This design was run with modified .lib files in place of the original ASAP7 PDK's. Gate delays, capacitances and power were changed (see the excerpt below), so these are not the results of the original ASAP7. The PDK's .lef, .gds and wire RC files are unchanged.

File: config.mk
export PLATFORM = asap7
export DESIGN_NAME = pdm_frame_sched
export DESIGN_NICKNAME = d
export VERILOG_FILES = /design/src/rtl/pdm_frame_sched.sv
export SDC_FILE = /design/constraint.sdc
export NUM_CORES = 1
export LEC_CHECK = 0
export BC_NLDM_LIB_FILES = /design/modified/asap7sc7p5t_AO_RVT_FF_nldm_211120.lib /design/modified/asap7sc7p5t_INVBUF_RVT_FF_nldm_220122.lib /design/modified/asap7sc7p5t_OA_RVT_FF_nldm_211120.lib /design/modified/asap7sc7p5t_SIMPLE_RVT_FF_nldm_211120.lib /design/modified/asap7sc7p5t_SEQ_RVT_FF_nldm_220123.lib
export BUFFER_PORTS_ARGS = -buffer_cell BUFx2_ASAP7_75t_R
export CORE_MARGIN = 0.5
export CORE_UTILIZATION = 50
export CORNER = BC
export DETAILED_ROUTE_END_ITERATION = 10
export HOLD_SLACK_MARGIN = 6.0
export PLACE_DENSITY = 0.7
export SYNTH_ARGS = -nofsm -noshare
export SYNTH_HDL_FRONTEND = slang
export SYNTH_SLANG_ARGS = --single-unit
File: constraint.sdc
# times in ps, capacitances in fF
create_clock -name i_clk -period 390 [get_ports i_clk]
set_clock_uncertainty 10 [all_clocks]
set_input_delay 39 -clock i_clk [delete_from_list [all_inputs] [get_ports i_clk]]
set_output_delay 39 -clock i_clk [all_outputs]
set_load 1 [all_outputs]
File: src/rtl/pdm_frame_sched.sv
// Stereo PDM window sequencer: strobes window end, captures L/R one cycle later and
// serializes them on a valid/ready port; frames arriving while busy are dropped and counted.
module pdm_frame_sched #(
    parameter int WIN_LEN = 1134,
    parameter int DW      = 16
) (
    input  logic          i_clk,
    input  logic          i_rst,
    input  logic          i_en,
    input  logic [1:0]    i_ch_mask,
    input  logic [DW-1:0] i_lft_in,
    input  logic [DW-1:0] i_rght_in,
    output logic          o_win_end,
    output logic [DW-1:0] o_smp_data,
    output logic          o_smp_chan,
    output logic          o_smp_vld,
    input  logic          i_smp_rdy,
    output logic          o_overrun,
    output logic [7:0]    o_drop_cnt,
    input  logic          i_clr_ovr
);
    localparam int CW = $clog2(WIN_LEN);
    localparam logic [CW-1:0] LAST = CW'(WIN_LEN - 1);

    typedef enum logic [1:0] {IDLE, SEND_L, SEND_R} state_t;

    state_t        r_state;
    state_t        w_state_nxt;
    logic [CW-1:0] r_cnt;
    logic          r_cap_pend;
    logic [DW-1:0] r_hold_l;
    logic [DW-1:0] r_hold_r;
    logic [1:0]    r_mask_q;
    logic [DW-1:0] r_smp_data;
    logic          r_smp_chan;
    logic          r_overrun;
    logic [7:0]    r_drop_cnt;

    logic          w_hs;
    logic          w_last_hs;
    logic          w_accept;
    logic          w_drop;

    assign o_win_end  = i_en && (r_cnt == LAST);
    assign o_smp_vld  = (r_state != IDLE);
    assign o_smp_data = r_smp_data;
    assign o_smp_chan = r_smp_chan;
    assign o_overrun  = r_overrun;
    assign o_drop_cnt = r_drop_cnt;

    // A frame may start in the same cycle the previous frame's final sample is taken.
    assign w_hs      = o_smp_vld && i_smp_rdy;
    assign w_last_hs = w_hs && ((r_state == SEND_R) || (r_state == SEND_L && !r_mask_q[1]));
    assign w_accept  = r_cap_pend && ((r_state == IDLE) || w_last_hs);
    assign w_drop    = r_cap_pend && !w_accept;

    always_ff @(posedge i_clk or posedge i_rst) begin
        if (i_rst) begin
            r_cnt      <= '0;
            r_cap_pend <= 1'b0;
        end else begin
            r_cap_pend <= o_win_end;
            if (!i_en || r_cnt == LAST) begin
                r_cnt <= '0;
            end else begin
                r_cnt <= r_cnt + CW'(1);
            end
        end
    end

    always_comb begin
        w_state_nxt = r_state;
        case (r_state)
            IDLE:    w_state_nxt = IDLE;
            SEND_L:  if (w_hs) w_state_nxt = r_mask_q[1] ? SEND_R : IDLE;
            SEND_R:  if (w_hs) w_state_nxt = IDLE;
            default: w_state_nxt = IDLE;
        endcase
        if (w_accept) begin
            if (i_ch_mask[0]) begin
                w_state_nxt = SEND_L;
            end else if (i_ch_mask[1]) begin
                w_state_nxt = SEND_R;
            end else begin
                w_state_nxt = IDLE;
            end
        end
    end

    always_ff @(posedge i_clk or posedge i_rst) begin
        if (i_rst) begin
            r_state    <= IDLE;
            r_hold_l   <= '0;
            r_hold_r   <= '0;
            r_mask_q   <= '0;
            r_smp_data <= '0;
            r_smp_chan <= 1'b0;
        end else begin
            r_state <= w_state_nxt;
            if (w_accept) begin
                r_hold_l <= i_lft_in;
                r_hold_r <= i_rght_in;
                r_mask_q <= i_ch_mask;
            end
            // Reloading the same hold value while stalled keeps the port stable.
            if (w_state_nxt == SEND_L) begin
                r_smp_data <= w_accept ? i_lft_in : r_hold_l;
                r_smp_chan <= 1'b0;
            end else if (w_state_nxt == SEND_R) begin
                r_smp_data <= w_accept ? i_rght_in : r_hold_r;
                r_smp_chan <= 1'b1;
            end
        end
    end

    always_ff @(posedge i_clk or posedge i_rst) begin
        if (i_rst) begin
            r_overrun  <= 1'b0;
            r_drop_cnt <= '0;
        end else if (w_drop) begin
            r_overrun  <= 1'b1;
            if (i_clr_ovr) begin
                r_drop_cnt <= 8'd1;
            end else if (r_drop_cnt != 8'hFF) begin
                r_drop_cnt <= r_drop_cnt + 8'd1;
            end
        end else if (i_clr_ovr) begin
            r_overrun  <= 1'b0;
            r_drop_cnt <= '0;
        end
    end
endmodule

File: asap7_excerpts/config.mk
# Excerpt of asap7/config.mk
# The design's config.mk overrides what is set with ?=.
export DONT_USE_CELLS          = *x1p*_ASAP7* *xp*_ASAP7*
export DONT_USE_CELLS          += SDF* ICG*
export MIN_ROUTING_LAYER       ?= M2
export MIN_CLK_ROUTING_LAYER   ?= M4
export MAX_ROUTING_LAYER       ?= M7
File: asap7_excerpts/tech.lef
# Excerpt of asap7/lef/asap7_tech_1x_201209.lef
LAYER M1
  TYPE ROUTING ;
  DIRECTION VERTICAL ;
  PITCH 0.036 ;
  WIDTH 0.018 ;
END M1
LAYER M2
  TYPE ROUTING ;
  DIRECTION HORIZONTAL ;
  WIDTH 0.018 ;
  PITCH 0.045 0.036 ;
END M2
LAYER M3
  TYPE ROUTING ;
  DIRECTION VERTICAL ;
  PITCH 0.036 ;
  WIDTH 0.018 ;
END M3
LAYER M4
  TYPE ROUTING ;
  DIRECTION HORIZONTAL ;
  PITCH 0.048 ;
  WIDTH 0.024 ;
END M4
LAYER M5
  TYPE ROUTING ;
  DIRECTION VERTICAL ;
  PITCH 0.048 ;
  WIDTH 0.024 ;
END M5
LAYER M6
  TYPE ROUTING ;
  DIRECTION HORIZONTAL ;
  PITCH 0.064 ;
  WIDTH 0.032 ;
END M6
LAYER M7
  TYPE ROUTING ;
  DIRECTION VERTICAL ;
  PITCH 0.064 ;
  WIDTH 0.032 ;
  TYPE ROUTING ;
  DIRECTION VERTICAL ;
END M7
# Excerpt of asap7/lef/asap7sc7p5t_28_R_1x_220121a.lef
SITE asap7sc7p5t
  CLASS CORE ;
  SIZE 0.054 BY 0.270 ;
END asap7sc7p5t
File: asap7_excerpts/setRC.tcl
# Excerpt of asap7/setRC.tcl
# kohm/um and fF/um, for estimates until the routed wires are extracted.
set_layer_rc -layer M2 -resistance 4.62311E-02 -capacitance 1.84542E-01
set_layer_rc -layer M3 -resistance 3.63251E-02 -capacitance 1.53955E-01
set_layer_rc -layer M4 -resistance 2.03083E-02 -capacitance 1.89434E-01
set_layer_rc -layer M5 -resistance 1.93005E-02 -capacitance 1.71593E-01
set_layer_rc -layer M6 -resistance 1.18619E-02 -capacitance 1.76146E-01
set_layer_rc -layer M7 -resistance 1.25311E-02 -capacitance 1.47030E-01
set_wire_rc -signal -resistance 3.23151E-02 -capacitance 1.73323E-01
set_wire_rc -clock -resistance 5.13971E-02 -capacitance 1.44549E-01
File: asap7_excerpts/modified/cells.lib
/* modified .lib: these are not the original PDK's values */
/* An excerpt, not the whole library; the values are the modified ones that the flow read. It holds,
   for a selection of cell families, the type with the most instances after synthesis of run 1. Some
   cells of the worst setup path after layout of run 1 are included. Delay tables are given for some
   arcs of that path, cut to the rows and columns near its slews and loads. Of an arc's conditions,
   only those that set its delay on the path are kept. The other tables are samples, cut to their
   first index points. All files have the units and conditions of the first. Everything else is left
   out. */
/* /design/modified/asap7sc7p5t_AO_RVT_FF_nldm_211120.lib (modified) */
library (asap7sc7p5t_AO_RVT_FF_nldm_211120) {
  delay_model : table_lookup;
  capacitive_load_unit (1,ff);
  leakage_power_unit : "1pW";
  time_unit : "1ps";
  voltage_unit : "1V";
  nom_voltage : 0.77;
  lu_table_template (delay_template_7x7_x1) {
    variable_1 : input_net_transition;
    variable_2 : total_output_net_capacitance;
  }
  cell (AO21x1_ASAP7_75t_R) {
    area : 0.08748;
    leakage_power () {
      value : 72.1733;
    }
    pin (Y) {
      direction : output;
      function : "(A1 * A2) + (B)";
      timing () {
        related_pin : "B";
        timing_sense : positive_unate;
        timing_type : combinational;
        when : "(!A1 * A2)";
        cell_fall (delay_template_7x7_x1) {
          index_1 ("10, 20, 40");
          index_2 ("1.44, 2.88, 5.76");
          values ( \
            "30.7195, 37.0719, 48.7121", \
            "34.2648, 40.6555, 52.3013", \
            "39.8247, 46.3468, 58.0833" \
          );
        }
      }
    }
    pin (A1) {
      direction : input;
      capacitance : 0.545607;
    }
    pin (A2) {
      direction : input;
      capacitance : 0.558072;
    }
    pin (B) {
      direction : input;
      capacitance : 0.558327;
    }
  }
}
/* /design/modified/asap7sc7p5t_INVBUF_RVT_FF_nldm_220122.lib (modified) */
library (asap7sc7p5t_INVBUF_RVT_FF_nldm_211120) {
  lu_table_template (delay_template_7x7_x1) {
    variable_1 : input_net_transition;
    variable_2 : total_output_net_capacitance;
  }
  cell (BUFx2_ASAP7_75t_R) {
    area : 0.0729;
    leakage_power () {
      value : 80.0203;
    }
    pin (Y) {
      direction : output;
      function : "A";
    }
    pin (A) {
      direction : input;
      capacitance : 0.461634;
    }
  }
  cell (BUFx6f_ASAP7_75t_R) {
    area : 0.1458;
    pin (Y) {
      direction : output;
      function : "A";
      timing () {
        related_pin : "A";
        timing_sense : positive_unate;
        timing_type : combinational;
        cell_rise (delay_template_7x7_x1) {
          index_1 ("40, 80, 160");
          index_2 ("23.04, 46.08");
          values ( \
            "46.8875, 63.8918", \
            "54.5294, 71.3286", \
            "64.197, 81.1782" \
          );
        }
      }
    }
    pin (A) {
      direction : input;
      capacitance : 1.06653;
    }
  }
  cell (INVx1_ASAP7_75t_R) {
    area : 0.04374;
    leakage_power () {
      value : 38.161;
    }
    pin (Y) {
      direction : output;
      function : "!A";
      timing () {
        related_pin : "A";
        timing_sense : negative_unate;
        timing_type : combinational;
        cell_rise (delay_template_7x7_x1) {
          index_1 ("5, 10, 20");
          index_2 ("0.72, 1.44");
          values ( \
            "8.4943, 11.7241", \
            "10.9116, 14.4745", \
            "14.3325, 19.0651" \
          );
        }
      }
    }
    pin (A) {
      direction : input;
      capacitance : 0.55381;
    }
  }
}
/* /design/modified/asap7sc7p5t_OA_RVT_FF_nldm_211120.lib (modified) */
library (asap7sc7p5t_OA_RVT_FF_nldm_211120) {
  lu_table_template (delay_template_7x7_x1) {
    variable_1 : input_net_transition;
    variable_2 : total_output_net_capacitance;
  }
  power_lut_template (power_template_7x7_x1) {
    variable_1 : input_transition_time;
    variable_2 : total_output_net_capacitance;
  }
  cell (OA21x2_ASAP7_75t_R) {
    area : 0.10206;
    pin (Y) {
      direction : output;
      function : "(A1 * B) + (A2 * B)";
      timing () {
        related_pin : "A2";
        timing_sense : positive_unate;
        timing_type : combinational;
        cell_rise (delay_template_7x7_x1) {
          index_1 ("10, 20, 40");
          index_2 ("11.52, 23.04");
          values ( \
            "31.7623, 47.2668", \
            "34.5069, 50.0092", \
            "38.5412, 54.0346" \
          );
        }
      }
    }
    pin (A1) {
      direction : input;
      capacitance : 0.568888;
    }
    pin (A2) {
      direction : input;
      capacitance : 0.596611;
    }
    pin (B) {
      direction : input;
      capacitance : 0.585415;
    }
  }
  cell (OA221x2_ASAP7_75t_R) {
    area : 0.23328;
    leakage_power () {
      value : 127.183;
    }
    pin (Y) {
      direction : output;
      function : "(A1 * B1 * C) + (A1 * B2 * C) + (A2 * B1 * C) + (A2 * B2 * C)";
      timing () {
        related_pin : "A2";
        timing_sense : positive_unate;
        timing_type : combinational;
        when : "(!A1 * B1 * B2 * C)";
        cell_fall (delay_template_7x7_x1) {
          index_1 ("20, 40, 80");
          index_2 ("1.44, 2.88");
          values ( \
            "31.1378, 33.9743", \
            "37.6536, 40.4866", \
            "48.137, 51.117" \
          );
        }
      }
      internal_power () {
        related_pin : "C";
        when : "(!A1 * A2 * !B1 * B2)";
        rise_power (power_template_7x7_x1) {
          index_1 ("5, 10, 20");
          index_2 ("1.44, 2.88");
          values ( \
            "0.224032, 0.234195", \
            "0.217933, 0.227156", \
            "0.210544, 0.216749" \
          );
        }
      }
    }
    pin (A1) {
      direction : input;
      capacitance : 0.884851;
    }
    pin (A2) {
      direction : input;
      capacitance : 0.943009;
    }
    pin (B1) {
      direction : input;
      capacitance : 0.867307;
    }
    pin (B2) {
      direction : input;
      capacitance : 0.928262;
    }
    pin (C) {
      direction : input;
      capacitance : 0.906751;
    }
  }
}
/* /design/modified/asap7sc7p5t_SIMPLE_RVT_FF_nldm_211120.lib (modified) */
library (asap7sc7p5t_SIMPLE_RVT_FF_nldm_250407) {
  lu_table_template (delay_template_7x7) {
    variable_1 : input_net_transition;
    variable_2 : total_output_net_capacitance;
  }
  power_lut_template (power_template_7x7) {
    variable_1 : input_transition_time;
    variable_2 : total_output_net_capacitance;
  }
  cell (AND3x1_ASAP7_75t_R) {
    area : 0.08748;
    cell_leakage_power : 60.6134;
    leakage_power () {
      value : 60.6134;
    }
    pin (Y) {
      direction : output;
      function : "(A * B * C)";
    }
    pin (A) {
      direction : input;
      capacitance : 0.535724;
    }
    pin (B) {
      direction : input;
      capacitance : 0.502207;
    }
    pin (C) {
      direction : input;
      capacitance : 0.529242;
    }
  }
  cell (AND3x4_ASAP7_75t_R) {
    area : 0.20412;
    pin (Y) {
      direction : output;
      function : "(A * B * C)";
      timing () {
        related_pin : "A";
        timing_sense : positive_unate;
        timing_type : combinational;
        cell_rise (delay_template_7x7) {
          index_1 ("20, 40, 80");
          index_2 ("2.88, 5.76");
          values ( \
            "35.718, 40.2737", \
            "41.9227, 46.5753", \
            "50.1479, 54.7871" \
          );
        }
      }
    }
    pin (A) {
      direction : input;
      capacitance : 0.889913;
    }
    pin (B) {
      direction : input;
      capacitance : 0.853382;
    }
    pin (C) {
      direction : input;
      capacitance : 0.882476;
    }
  }
  cell (NAND2x1_ASAP7_75t_R) {
    area : 0.08748;
    cell_leakage_power : 90.5483;
    leakage_power () {
      value : 90.5483;
    }
    pin (Y) {
      direction : output;
      function : "(!A) + (!B)";
      timing () {
        related_pin : "A";
        timing_sense : negative_unate;
        timing_type : combinational;
        cell_rise (delay_template_7x7) {
          index_1 ("5, 10");
          index_2 ("0.72, 1.44, 2.88");
          values ( \
            "10.7018, 13.4649, 18.836", \
            "12.9637, 15.7433, 21.151" \
          );
        }
      }
    }
    pin (A) {
      direction : input;
      capacitance : 0.841604;
    }
    pin (B) {
      direction : input;
      capacitance : 0.842829;
    }
  }
  cell (NOR2x1_ASAP7_75t_R) {
    area : 0.08748;
    cell_leakage_power : 39.4507;
    leakage_power () {
      value : 39.4507;
    }
    pin (Y) {
      direction : output;
      function : "(!A * !B)";
      timing () {
        related_pin : "B";
        timing_sense : negative_unate;
        timing_type : combinational;
        cell_fall (delay_template_7x7) {
          index_1 ("80, 160");
          index_2 ("0.72, 1.44, 2.88");
          values ( \
            "17.425, 22.9283, 31.8061", \
            "22.4479, 29.7033, 41.3023" \
          );
        }
      }
      internal_power () {
        related_pin : "B";
        rise_power (power_template_7x7) {
          index_1 ("5, 10, 20");
          index_2 ("0.72, 1.44");
          values ( \
            "0.646882, 0.661832", \
            "0.630261, 0.642659", \
            "0.627324, 0.633615" \
          );
        }
      }
    }
    pin (A) {
      direction : input;
      capacitance : 0.926024;
    }
    pin (B) {
      direction : input;
      capacitance : 0.938561;
    }
  }
  cell (OR4x1_ASAP7_75t_R) {
    area : 0.10206;
    cell_leakage_power : 75.1191;
    leakage_power () {
      value : 75.1191;
    }
    pin (Y) {
      direction : output;
      function : "(A) + (B) + (C) + (D)";
      timing () {
        related_pin : "A";
        timing_sense : positive_unate;
        timing_type : combinational;
        cell_rise (delay_template_7x7) {
          index_1 ("5, 10");
          index_2 ("0.72, 1.44, 2.88");
          values ( \
            "10.8746, 13.1199, 17.3309", \
            "12.4284, 14.6764, 18.8997" \
          );
        }
      }
    }
    pin (A) {
      direction : input;
      capacitance : 0.571529;
    }
    pin (B) {
      direction : input;
      capacitance : 0.533871;
    }
    pin (C) {
      direction : input;
      capacitance : 0.532731;
    }
    pin (D) {
      direction : input;
      capacitance : 0.548485;
    }
  }
  cell (TIEHIx1_ASAP7_75t_R) {
    area : 0.04374;
    cell_leakage_power : 1.21078;
    leakage_power () {
      value : 1.21078;
    }
    pin (H) {
      direction : output;
      function : "1";
    }
  }
  cell (XNOR2x2_ASAP7_75t_R) {
    area : 0.16038;
    cell_leakage_power : 216.111;
    leakage_power () {
      value : 216.111;
    }
    pin (Y) {
      direction : output;
      function : "(A * B) + (!A * !B)";
      timing () {
        related_pin : "A";
        timing_sense : non_unate;
        timing_type : combinational;
        cell_rise (delay_template_7x7) {
          index_1 ("5, 10");
          index_2 ("1.44, 2.88, 5.76");
          values ( \
            "24.675, 27.3732, 32.2175", \
            "26.0499, 28.7546, 33.5939" \
          );
        }
      }
    }
    pin (A) {
      direction : input;
      capacitance : 0.952371;
    }
    pin (B) {
      direction : input;
      capacitance : 0.892619;
    }
  }
}
/* /design/modified/asap7sc7p5t_SEQ_RVT_FF_nldm_220123.lib (modified) */
library (asap7sc7p5t_SEQ_RVT_FF_nldm_220123) {
  lu_table_template (delay_template_7x7) {
    variable_1 : input_net_transition;
    variable_2 : total_output_net_capacitance;
  }
  power_lut_template (passive_power_template_7x1) {
    variable_1 : input_transition_time;
  }
  cell (DFFASRHQNx1_ASAP7_75t_R) {
    area : 0.37908;
    leakage_power () {
      value : 247.872;
    }
    pin (QN) {
      direction : output;
      function : "IQN";
      timing () {
        related_pin : "CLK";
        timing_sense : non_unate;
        timing_type : rising_edge;
        cell_rise (delay_template_7x7) {
          index_1 ("20, 40, 80, 160");
          index_2 ("2.88, 5.76, 11.52");
          values ( \
            "51.5519, 61.4245, 78.2482", \
            "55.5588, 65.4307, 82.2475", \
            "60.8082, 70.6741, 87.5", \
            "67.5883, 77.4605, 94.2444" \
          );
        }
      }
    }
    pin (CLK) {
      direction : input;
      capacitance : 0.488057;
      internal_power () {
        when : "(!D * !RESETN * !SETN * !QN)";
        rise_power (passive_power_template_7x1) {
          index_1 ("5, 10, 20");
          values ( \
            "0.217425, 0.214279, 0.211232" \
          );
        }
      }
    }
    pin (D) {
      direction : input;
      capacitance : 0.604726;
    }
    pin (RESETN) {
      direction : input;
      capacitance : 0.778822;
    }
    pin (SETN) {
      direction : input;
      capacitance : 1.12953;
    }
    ff (IQN,IQNN) {
      clear : "!SETN";
      clocked_on : "CLK";
      next_state : "!D";
      preset : "!RESETN";
    }
  }
}
(results with the modified .lib)
Word level (Yosys, flattened, before mapping)
Cells that the tools add are included.
Widths: inputs -> output; s select.

cells by class
  equal/unequal tests = 6
  mux-type cells = 20
  reduce and logical (&&, ||, !) cells = 18
  add/subtract/negate cells = 2

operators with widths
  cell                   count
  $mux 16                4
  $mux 8                 4
  $mux 2                 6
  $add 11x1->11 const B  1
  $eq 11x11->1 const B   1
  $mux 11                1
  $add 8x1->8 const B    1
  $ne 8x8->1 const B     1
  $reduce_bool 2->1      4
  $logic_and 1x1->1      6
  $eq 2x1->1 const B     2
  $eq 2x2->1 const B     2
  $mux 1                 4
  $pmux 2 s2             1
  $logic_not 1->1        3
  $logic_or 1x1->1       3
  $logic_not 2->1        1
  $reduce_and 2->1       1

word-level totals
  output and inout port bits = 28
  input bits = 39
  flip-flop bits (word level) = 74
  logic and storage cells = 56

Longest topological paths before layout
Gate-level depths: netlist of run 1.

  depth in word-level cells = 10
  mapped depth = 8
  depth with buffers taken out = 6

Worst setup path before layout of run 1
Ideal clock, no wire load.

  path type = flip-flop to flip-flop
  start = reg r_state[0]
  end = reg r_smp_data[6], in the netlist o_smp_data[6]
  slack = 107.6 ps
  buffers on the path = 2
  arrival time = 266.5 ps
  required time = 374.1 ps
  setup time = 5.9 ps
  clock period less this slack = 282.4 ps
  stages on the path, launching flop included = 9
  cells stage by stage = DFFASRHQNx1 > BUFx6f > AND2x4 > OA211x2 > AOI21x1 > INVx6 > BUFx12f > OR4x1 > OA221x2

between the ends
  cells in the longest elaborated chain, start to end = 9
  elaborated cells on any way between the ends = 21
  classes of those cells = eq/ne: 4; mux: 8; reduce/logical: 9

ends and longest elaborated chain
  what                                          line      RTL
  from (decl)                                   27        state_t r_state;
  from (signal assigned)                        99        r_state <= w_state_nxt;
  $eq 2x1->1                                    53, 73
  $logic_and 1x1->1                             53        assign w_last_hs = w_hs && ((r_state == SEND_R) || (r_state == SEND_L && !r_mask_q[1]));
  $logic_or 1x1->1                              53
  $logic_and 1x1->1                             53
  $logic_or 1x1->1                              54        assign w_accept = r_cap_pend && ((r_state == IDLE) || w_last_hs);
  $logic_and 1x1->1                             54
  $mux 2 (*)                                    79        if (w_accept) begin
  net w_state_nxt[0]                            28        state_t w_state_nxt;
  $eq 2x1->1 or $eq 2x2->1 (tied branches)      106, 109
  $mux 16 or $reduce_bool 2->1 (tied branches)  -
  to (signal assigned)                          107       r_smp_data <= w_accept ? i_lft_in : r_hold_l;
  to (signal assigned)                          110       r_smp_data <= w_accept ? i_rght_in : r_hold_r;
  to (decl)                                     34        logic [DW-1:0] r_smp_data;

The timed path passes the listed nets; every way through them passes the cells marked *. The select of a mux whose other input is x is not followed.
A chain may end at the register's enable or synchronous reset.

Final worst setup path of run 1
  start = reg r_state[1]
  end = reg r_smp_data[10], in the netlist o_smp_data[10]

between the ends
  cells in the longest elaborated chain, start to end = 9
  elaborated cells on any way between the ends = 21
  classes of those cells = eq/ne: 4; mux: 8; reduce/logical: 9

ends and longest elaborated chain
  what                                          line    RTL
  $eq 2x1->1                                    53, 73
  $logic_and 1x1->1                             53
  $logic_or 1x1->1                              53
  $logic_and 1x1->1                             53
  $logic_or 1x1->1                              54
  $logic_and 1x1->1                             54
  $mux 2 or $mux 16 (tied branches)             -
  $eq 2x1->1 (tied with other cells)            106     if (w_state_nxt == SEND_L) begin
  $mux 16 or $reduce_bool 2->1 (tied branches)  -

Several ways; a longest one is shown, not always the timed one. The select of a mux whose other input is x is not followed.

The excerpt's cells in the synthesized netlist of run 1
instances and area
  library cell                   count  total area (µm²)
  DFFASRHQNx1                    73     27.673
  NOR2x1                         39     3.412
  INVx1                          38     1.662
  AO21x1                         35     3.062
  OR4x1                          19     1.939
  OA221x2                        16     3.732
  AND3x1                         12     1.050
  NAND2x1                        10     0.875
  BUFx2                          8      0.583
  OA21x2                         7      0.714
  BUFx6f                         4      0.583
  XNOR2x2                        2      0.321
  AND3x4                         1      0.204
  TIEHIx1                        1      0.044
  types not in the excerpt (18)  46     5.059
  total                          311    50.913

Worst setup path after layout of run 1, arc by arc
Extracted parasitics: loads include the wires, and delays are computed at the effective capacitance, not at the whole load.

start of the path
  path type = flip-flop to flip-flop
  launch clock arrival = 75.0 ps

arcs
  library cell  pins     edge in and out  wire delay to the input (ps)  input transition (ps)  output load (fF)  cell delay (ps)  arrival at the output (ps)
  DFFASRHQNx1   CLK->QN  rise->rise       0.0                           41.7                   6.00              66.2             141.2
  AND3x4        A->Y     rise->rise       0.5                           47.0                   2.62              42.9             184.5
  OA21x2        A2->Y    rise->rise       0.2                           16.4                   21.09             43.7             228.4
  BUFx6f        A->Y     rise->rise       1.6                           72.8                   38.30             56.0             286.0
  NOR2x1        B->Y     rise->fall       20.1                          97.0                   0.61              17.6             323.7
  AO21x1        B->Y     fall->fall       0.0                           22.6                   2.08              37.8             361.5
  OA221x2       A2->Y    fall->fall       0.2                           26.0                   0.66              31.5             393.3

end of the path
  arrival time = 393.3 ps
  required time = 452.4 ps
  slack = 59.1 ps

(results with the modified .lib)
==> impl_results.md, run 1 <==
- Fraction of registers with async set/reset: 100%
- # setup viols final: 0
- Yosys warning count: 1
- # H-tree levels: 3
- Hold Worst Slack: 9.86 ps
- Internal reg-to-reg setup slack: ~59 ps
- Area Growth Syn to Fin: 30.6%
- Placement Cell Area: roughly 60 um^2
- CTS root buf: BUFx2
- Relative slew slack: 69.3%
- PwrDens: just over 5000 mW/mm^2
- Hold Vio Cnt, Final: 0
- Design Power: between 0.3 and 0.4 mW
- Die area: 123 um^2
- Ys flop type: DFFASRHQNx1
- Total setup buffers inserted after CTS: 0
- Share of layout cells above drive strength 1: about two fifths
- WHS Endpoint: r_mask_q[1]
- I/O pins: 67
- DRC violations left: 0
- Netlist cell types: 32
- Clk slew on worst S/H paths: 42 ps
- Routed length on M4: 78 um
- DRT iter0 DRCs: 60
- DRT antenna net count: 0
- Post-layout nets: 558
- CP required: 452 ps
- Port buffer count: 66
- Total Routing Usage GR: under 10%
- Hold Startpoint: i_ch_mask[1]
- Crit Path Category: flip-flop to flip-flop
- Wire per inst: between 1.5 and 2 um
- Hold_buf cts: about 70
- First-pass GRT wire length: between 1.5 and 2 mm
- Die height: between 10 and 15 um
- Lkg Pwr: about 36 nW
- Min setup slack post-route: around 59 ps
- Routed vias/inst: between 6 and 7
- Filler cell count: ~570
- Hold Crit Depth: 5
- Initial Util: between 50% and 60%
- Mapped Cells: approximately 310
- R2R Path Start: r_state[1]
- GRT overflow: 0
- CP Capture Type: flip-flop
- Most common cell after layout, fill and taps aside: BUFx2
- Clk buf depth: 2
- Critical Path Fanout Max: between 40 and 50
- Post-cts resize count: 0
- WL M2: 339 um
- Synthesized area per cell: roughly 0.16 um^2
- Period minus WS final: 331 ps
- Final Non-Filler Cells: roughly 600
- R2R Path End: o_smp_data[10]
- Worst-Skew Late Latency: around 77 ps
- Hold Crit Class: primary input to flip-flop
- Vias in the first global route: around 3,600
- Largest net degree at the start of global routing: 45
- Status: finished, final reports clean
- Reg2Reg Depth: 6
- Ant diodes: 0
- Num rows: 37
- #FFs+latches synth: 73
- Worst slew pin tran: ~98 ps
- Pins over their slew limit: 0
- Final Cycle Share: 84.9%
- Number of instances in the placed design: 511
- Post-Syn Area: between 50 and 60 um^2
- Final Cell Area: around 66 um^2
- Setup_tns: 0 ps
- TritonRoute pass-1 iters: 4
- WL final: ~940 um
- HPWL after DPL: ~620 um
- Peak supply drop: between 2 and 3 mV
- Register area share after synthesis: between 50% and 60%
- RSZ-0062 raised after global routing: false
- Post-Place Setup Slack: ~67 ps
- Die width: ~11 um
- M3 WL post-DR: 486 um
- Finished Core Util: about two thirds
- Core area: roughly 100 um^2
- Crit path arrival time: 393 ps
- Routed vias: 3,657
- Routability cong.: 0.533
- Crit path launch type: flip-flop
- Number of max-cap violations: 0
- CTS tree: built
- Fmax: slightly above 3000 MHz
- Cts bufs inserted: 9
- Num Clock Sinks: between 70 and 80
- Highest-count cells in the layout ignoring fill and taps: BUFx2 (146), DFFASRHQNx1 (73), TIEHIx1 (73)
[synthesized netlist by cell type (2+ instances only)]
master | count | area [um^2]
AO21x1 | 35 | 3.06
INVx1 | 38 | 1.66
NAND2x1 | 10 | 0.875
OR4x1 | 19 | 1.94
AND3x1 | 12 | 1.05
OR2x2 | 6 | 0.525
AND2x2 | 6 | 0.525
OAI21x1 | 3 | 0.350
OA211x2 | 2 | 0.233
BUFx3 | 4 | 0.350
AOI21x1 | 2 | 0.233
BUFx2 | 8 | 0.583
AND4x1 | 3 | 0.306
NOR2x1 | 39 | 3.41
OA21x2 | 7 | 0.714
OR3x1 | 6 | 0.525
DFFASRHQNx1 | 73 | 27.7
BUFx6f | 4 | 0.583
OR5x1 | 3 | 0.350
XNOR2x2 | 2 | 0.321
NOR3x1 | 3 | 0.481
OA221x2 | 16 | 3.73
[report_power, final]
part | switching [mW] | leakage [nW] | internal [mW]
logic | 0.0202 | 24.4 | 0.0207
registers | 0.00146 | 10.8 | 0.126
clock network | 0.0996 | 1.10 | 0.0682
total | 0.121 | 36.3 | 0.215
[layer usage]
metal	up-vias	global-route usage (%)	part of all wire [%]
M4	45	2.96	8.3
M7	-	0	0
M2	2010	22.2	36
M6	0	0	0
M1	1401	-	-
M3	201	20.6	52
M5	0	3.20	3.5
[sequential cells by signal, summed over array words and instances, names as in the netlist]
register,cells
r_state,2
r_hold_r,16
r_hold_l,16
o_overrun,1
r_cnt,11
r_cap_pend,1
o_drop_cnt,8
o_smp_data,16
o_smp_chan,1
r_mask_q,1
[cell families after synthesis]
family,count (synthesis),synth area share (%)
and+or+nand+nor,111,20.8
xor gates and xnor gates,3,0.945
DFF,73,54.4
buffers and inverters,57,7.22
AOI/OAI and AO/OA,66,16.6
other,1,0.0859
[layout make-up]
cell class	count	area [um^2]	share of cell area [%]
Clock buffer	11	1.12	1.69
Clock inverter	5	0.394	0.592
Inverter	39	1.79	2.70
Multi-Input combinational cell	180	19.5	29.4
Sequential cell	73	27.7	41.6
Tap cell	74	2.16	3.25
Tie cell	73	3.19	4.80
Timing Repair Buffer	143	10.6	16.0
[worst max-delay path by stage]
stage / start / endpoint / slack (ps) / cells after the start
4_1_cts: r_cnt[10] / o_win_end / 60 / 5
6_report: r_state[1] / o_smp_data[10] / 59 / 6
3_5_place_dp: i_smp_rdy / o_smp_data[10] / 67 / 7
3_3_place_gp: i_smp_rdy / o_smp_data[11] / 72 / 7
2_1_floorplan: r_state[0] / o_smp_data[6] / 108 / 8
5_1_grt: r_cnt[10] / o_win_end / 48 / 5
[worst max-delay path: stages, from the launching register on]
cell	delay, ps
DFFASRHQNx1	66
AND3x4	43
OA21x2	44
BUFx6f	56
NOR2x1	18
AO21x1	38
OA221x2	32
Note: power is estimated with default switching activity, not from simulation.
==> inputs of run 2 (changes only) <==
- clock period: 390 -> 330 ps (I/O delays scaled with it)
(results with the modified .lib)
==> run 2 against run 1 <==
  * Global-route usage shrank 0.20 points
  * Critical path depth shrank 1
  * Non-clock buffer count grew 5
  * Clock power grew 38%
  * Core utilization grew 0.78 points
  * Total power grew 28%
  * Cell area grew 1.2%
  * First-iteration DRC count grew 67%
  * Largest power group unchanged
  * Highest routed layer unchanged
==> impl_results.md, run 2 (synthesized netlist as in run 1, its figures left out) <==
- Kind of cell adding the most delay to the critical path: simple AND/OR/NAND/NOR gates
- WL final: just over 900 um
- Filler cell count: around 530
- Slowest Stage Delay on Critical Path: a little over 50 ps
- DRT iter0 DRCs: 100
- Clk buf depth: 2
- Lkg Pwr: 37.1 nW
- Post-layout nets: between 500 and 600
- Critical Path Fanout Max: 2
- DRC violations left: 0
- Routed vias/inst: 6.05
- Cts bufs inserted: 9
- P_int: approximately 0.29 mW
- Number of max-cap violations: 0
- CTS root buf: BUFx2
- Most common cell after layout, fill and taps aside: BUFx2
- Total Routing Usage GR: just under 10%
- Final Cell Area: 67.3 um^2
- DR top layer: M5
- Crit path arrival time: around 270 ps
- Clk slew on worst S/H paths: roughly 41 ps
- GRT overflow: 0
- Num rows: 37
- Port buffer count: 66
- DRT antenna net count: 0
- Initial Util: 50.7%
- Routability cong.: approximately 0.55
- Power share of the combinational group: a little under an eighth
- Vias in the first global route: about 3,500
- Flop pwr share: about a third
- Area Growth Syn to Fin: 32.1%
- Routed vias: ~3,700
- Core area: roughly 100 um^2
- Relative slew slack: between 60 and 70%
- Hold Crit Class: primary input to flip-flop
- Setup_tns: 0 ps
- Highest-count cells in the layout ignoring fill and taps: BUFx2 (149), DFFASRHQNx1 (73), TIEHIx1 (73)
- # setup viols final: 0
- RSZ-0062 raised after global routing: false
- Status: finished, final reports clean
- Share of layout cells above drive strength 1: 39.7%
- I/O pins: 67
- First-pass GRT wire length: around 1.6 mm
- Crit Path Category: flip-flop to output port
- # H-tree levels: 3
- Worst slew pin tran: approximately 110 ps
- Pins over their slew limit: 0
- Placement Cell Area: around 60 um^2
- Routed length on M4: between 70 and 80 um
- Die width: about 11 um
- M3 WL post-DR: roughly 470 um
- Wire per inst: 1.53 um
- CP Capture Type: output port
- Peak supply drop: roughly 2.4 mV
- HPWL after DPL: roughly 610 um
- Fmax: approximately 3200 MHz
- Final Cycle Share: 95.5%
- CP bufs+invs: 2
- Die height: 11.1 um
- Ant diodes: 0
- Critical path's slowest cell: AND5x1
- WL M2: between 300 and 400 um
- CP required: 287 ps
- Sw Ratio: between 30% and 40%
- P_sw: roughly 0.14 mW
- Die area: ~120 um^2
- PwrDens: about 6400 mW/mm^2
- CTS tree: built
- Hold Vio Cnt, Final: 0
- Largest net degree at the start of global routing: 34
- Critical path, cell by cell: INVx2 -> AND4x1 -> AND5x1 -> AND2x2 -> BUFx2
- Num Clock Sinks: 73
- Internal reg-to-reg setup slack: about 29 ps
- Worst-Skew Late Latency: about 76 ps
- Crit path launch type: flip-flop
- Clk pwr share: about 54%
- Period minus WS final: 315 ps
- TritonRoute pass-1 iters: 4
[run 2: what timing repair did]
| action | in CTS | in global routing |
|---|---|---|
| setup buffers | 0 | 1 |
| resized for setup | 0 | 1 |
| endpoints found under the hold margin | 84 | 0 |
| setup endpoints to repair | 0 | 1 |
| hold buffers | 74 | 0 |
[run 2: worst paths after layout]
path,startpoint,endpoint,depth (start not counted)
max in group asynchronous,i_rst,o_smp_data[5],5
worst max-delay path,r_cnt[10],o_win_end,5
worst min register to register,o_smp_chan,o_smp_chan,1
worst max register to register,r_state[1],o_smp_data[5],6
min in group asynchronous,i_rst,r_cnt[4],4
worst min-delay path,i_en,r_cnt[0],4
[run 2: worst reg2reg max path, stage by stage, from the launching register on]
cell	delay [ps]
DFFASRHQNx1	67
AND3x4	44
OA21x2	37
AND3x1	42
BUFx3	45
OR4x1	37
OA221x2	19
[run 2: per-stage QoR]
step / std cells / total power [mW] / setup slack [ps] / util (%) / hold WS, ps
after floorplan: 383 / 0.174 / 47.6 / - / 19.3
after global placement: 512 / 0.186 / 36.7 / 59.7 / 37.1
after detailed placement: 512 / 0.186 / 32.1 / 59.7 / 36.4
after CTS: 602 / 0.431 / 5.42 / 66.9 / 10.8
after global routing: 603 / 0.446 / 2.51 / 67.0 / 7.56
final: 603 / 0.430 / 14.7 / 67.0 / 13.4
[run 2: routing by layer]
layer  vias to the layer above  GRT usage (%)
M7                           -              0
M3                         215           19.4
M5                           0           3.95
M6                           0              0
M4                          50           2.50
M1                        1411              -
M2                        1974           22.4
[run 2: power groups by stage]
| stage | Sequential, mW | Combinational [mW] | Clock [mW] |
|---|---|---|---|
| 2_1_floorplan | 0.156 | 0.0182 | 0 |
| 3_3_place_gp | 0.155 | 0.0308 | 0 |
| 3_5_place_dp | 0.155 | 0.0308 | 0 |
| 4_1_cts | 0.151 | 0.0481 | 0.232 |
| 5_1_grt | 0.151 | 0.0516 | 0.243 |
| 6_report | 0.151 | 0.0487 | 0.231 |
[run 2: final cells by class]
class,instances,area [um^2],share of cell area [%]
clock buffer,13,1.59,2.36
clock inverter,3,0.248,0.368
inverter,39,1.81,2.69
multi-input combinational,180,19.5,29.0
sequential,73,27.7,41.1
tap,74,2.16,3.21
tie,73,3.19,4.75
timing repair buffer,148,11.1,16.5
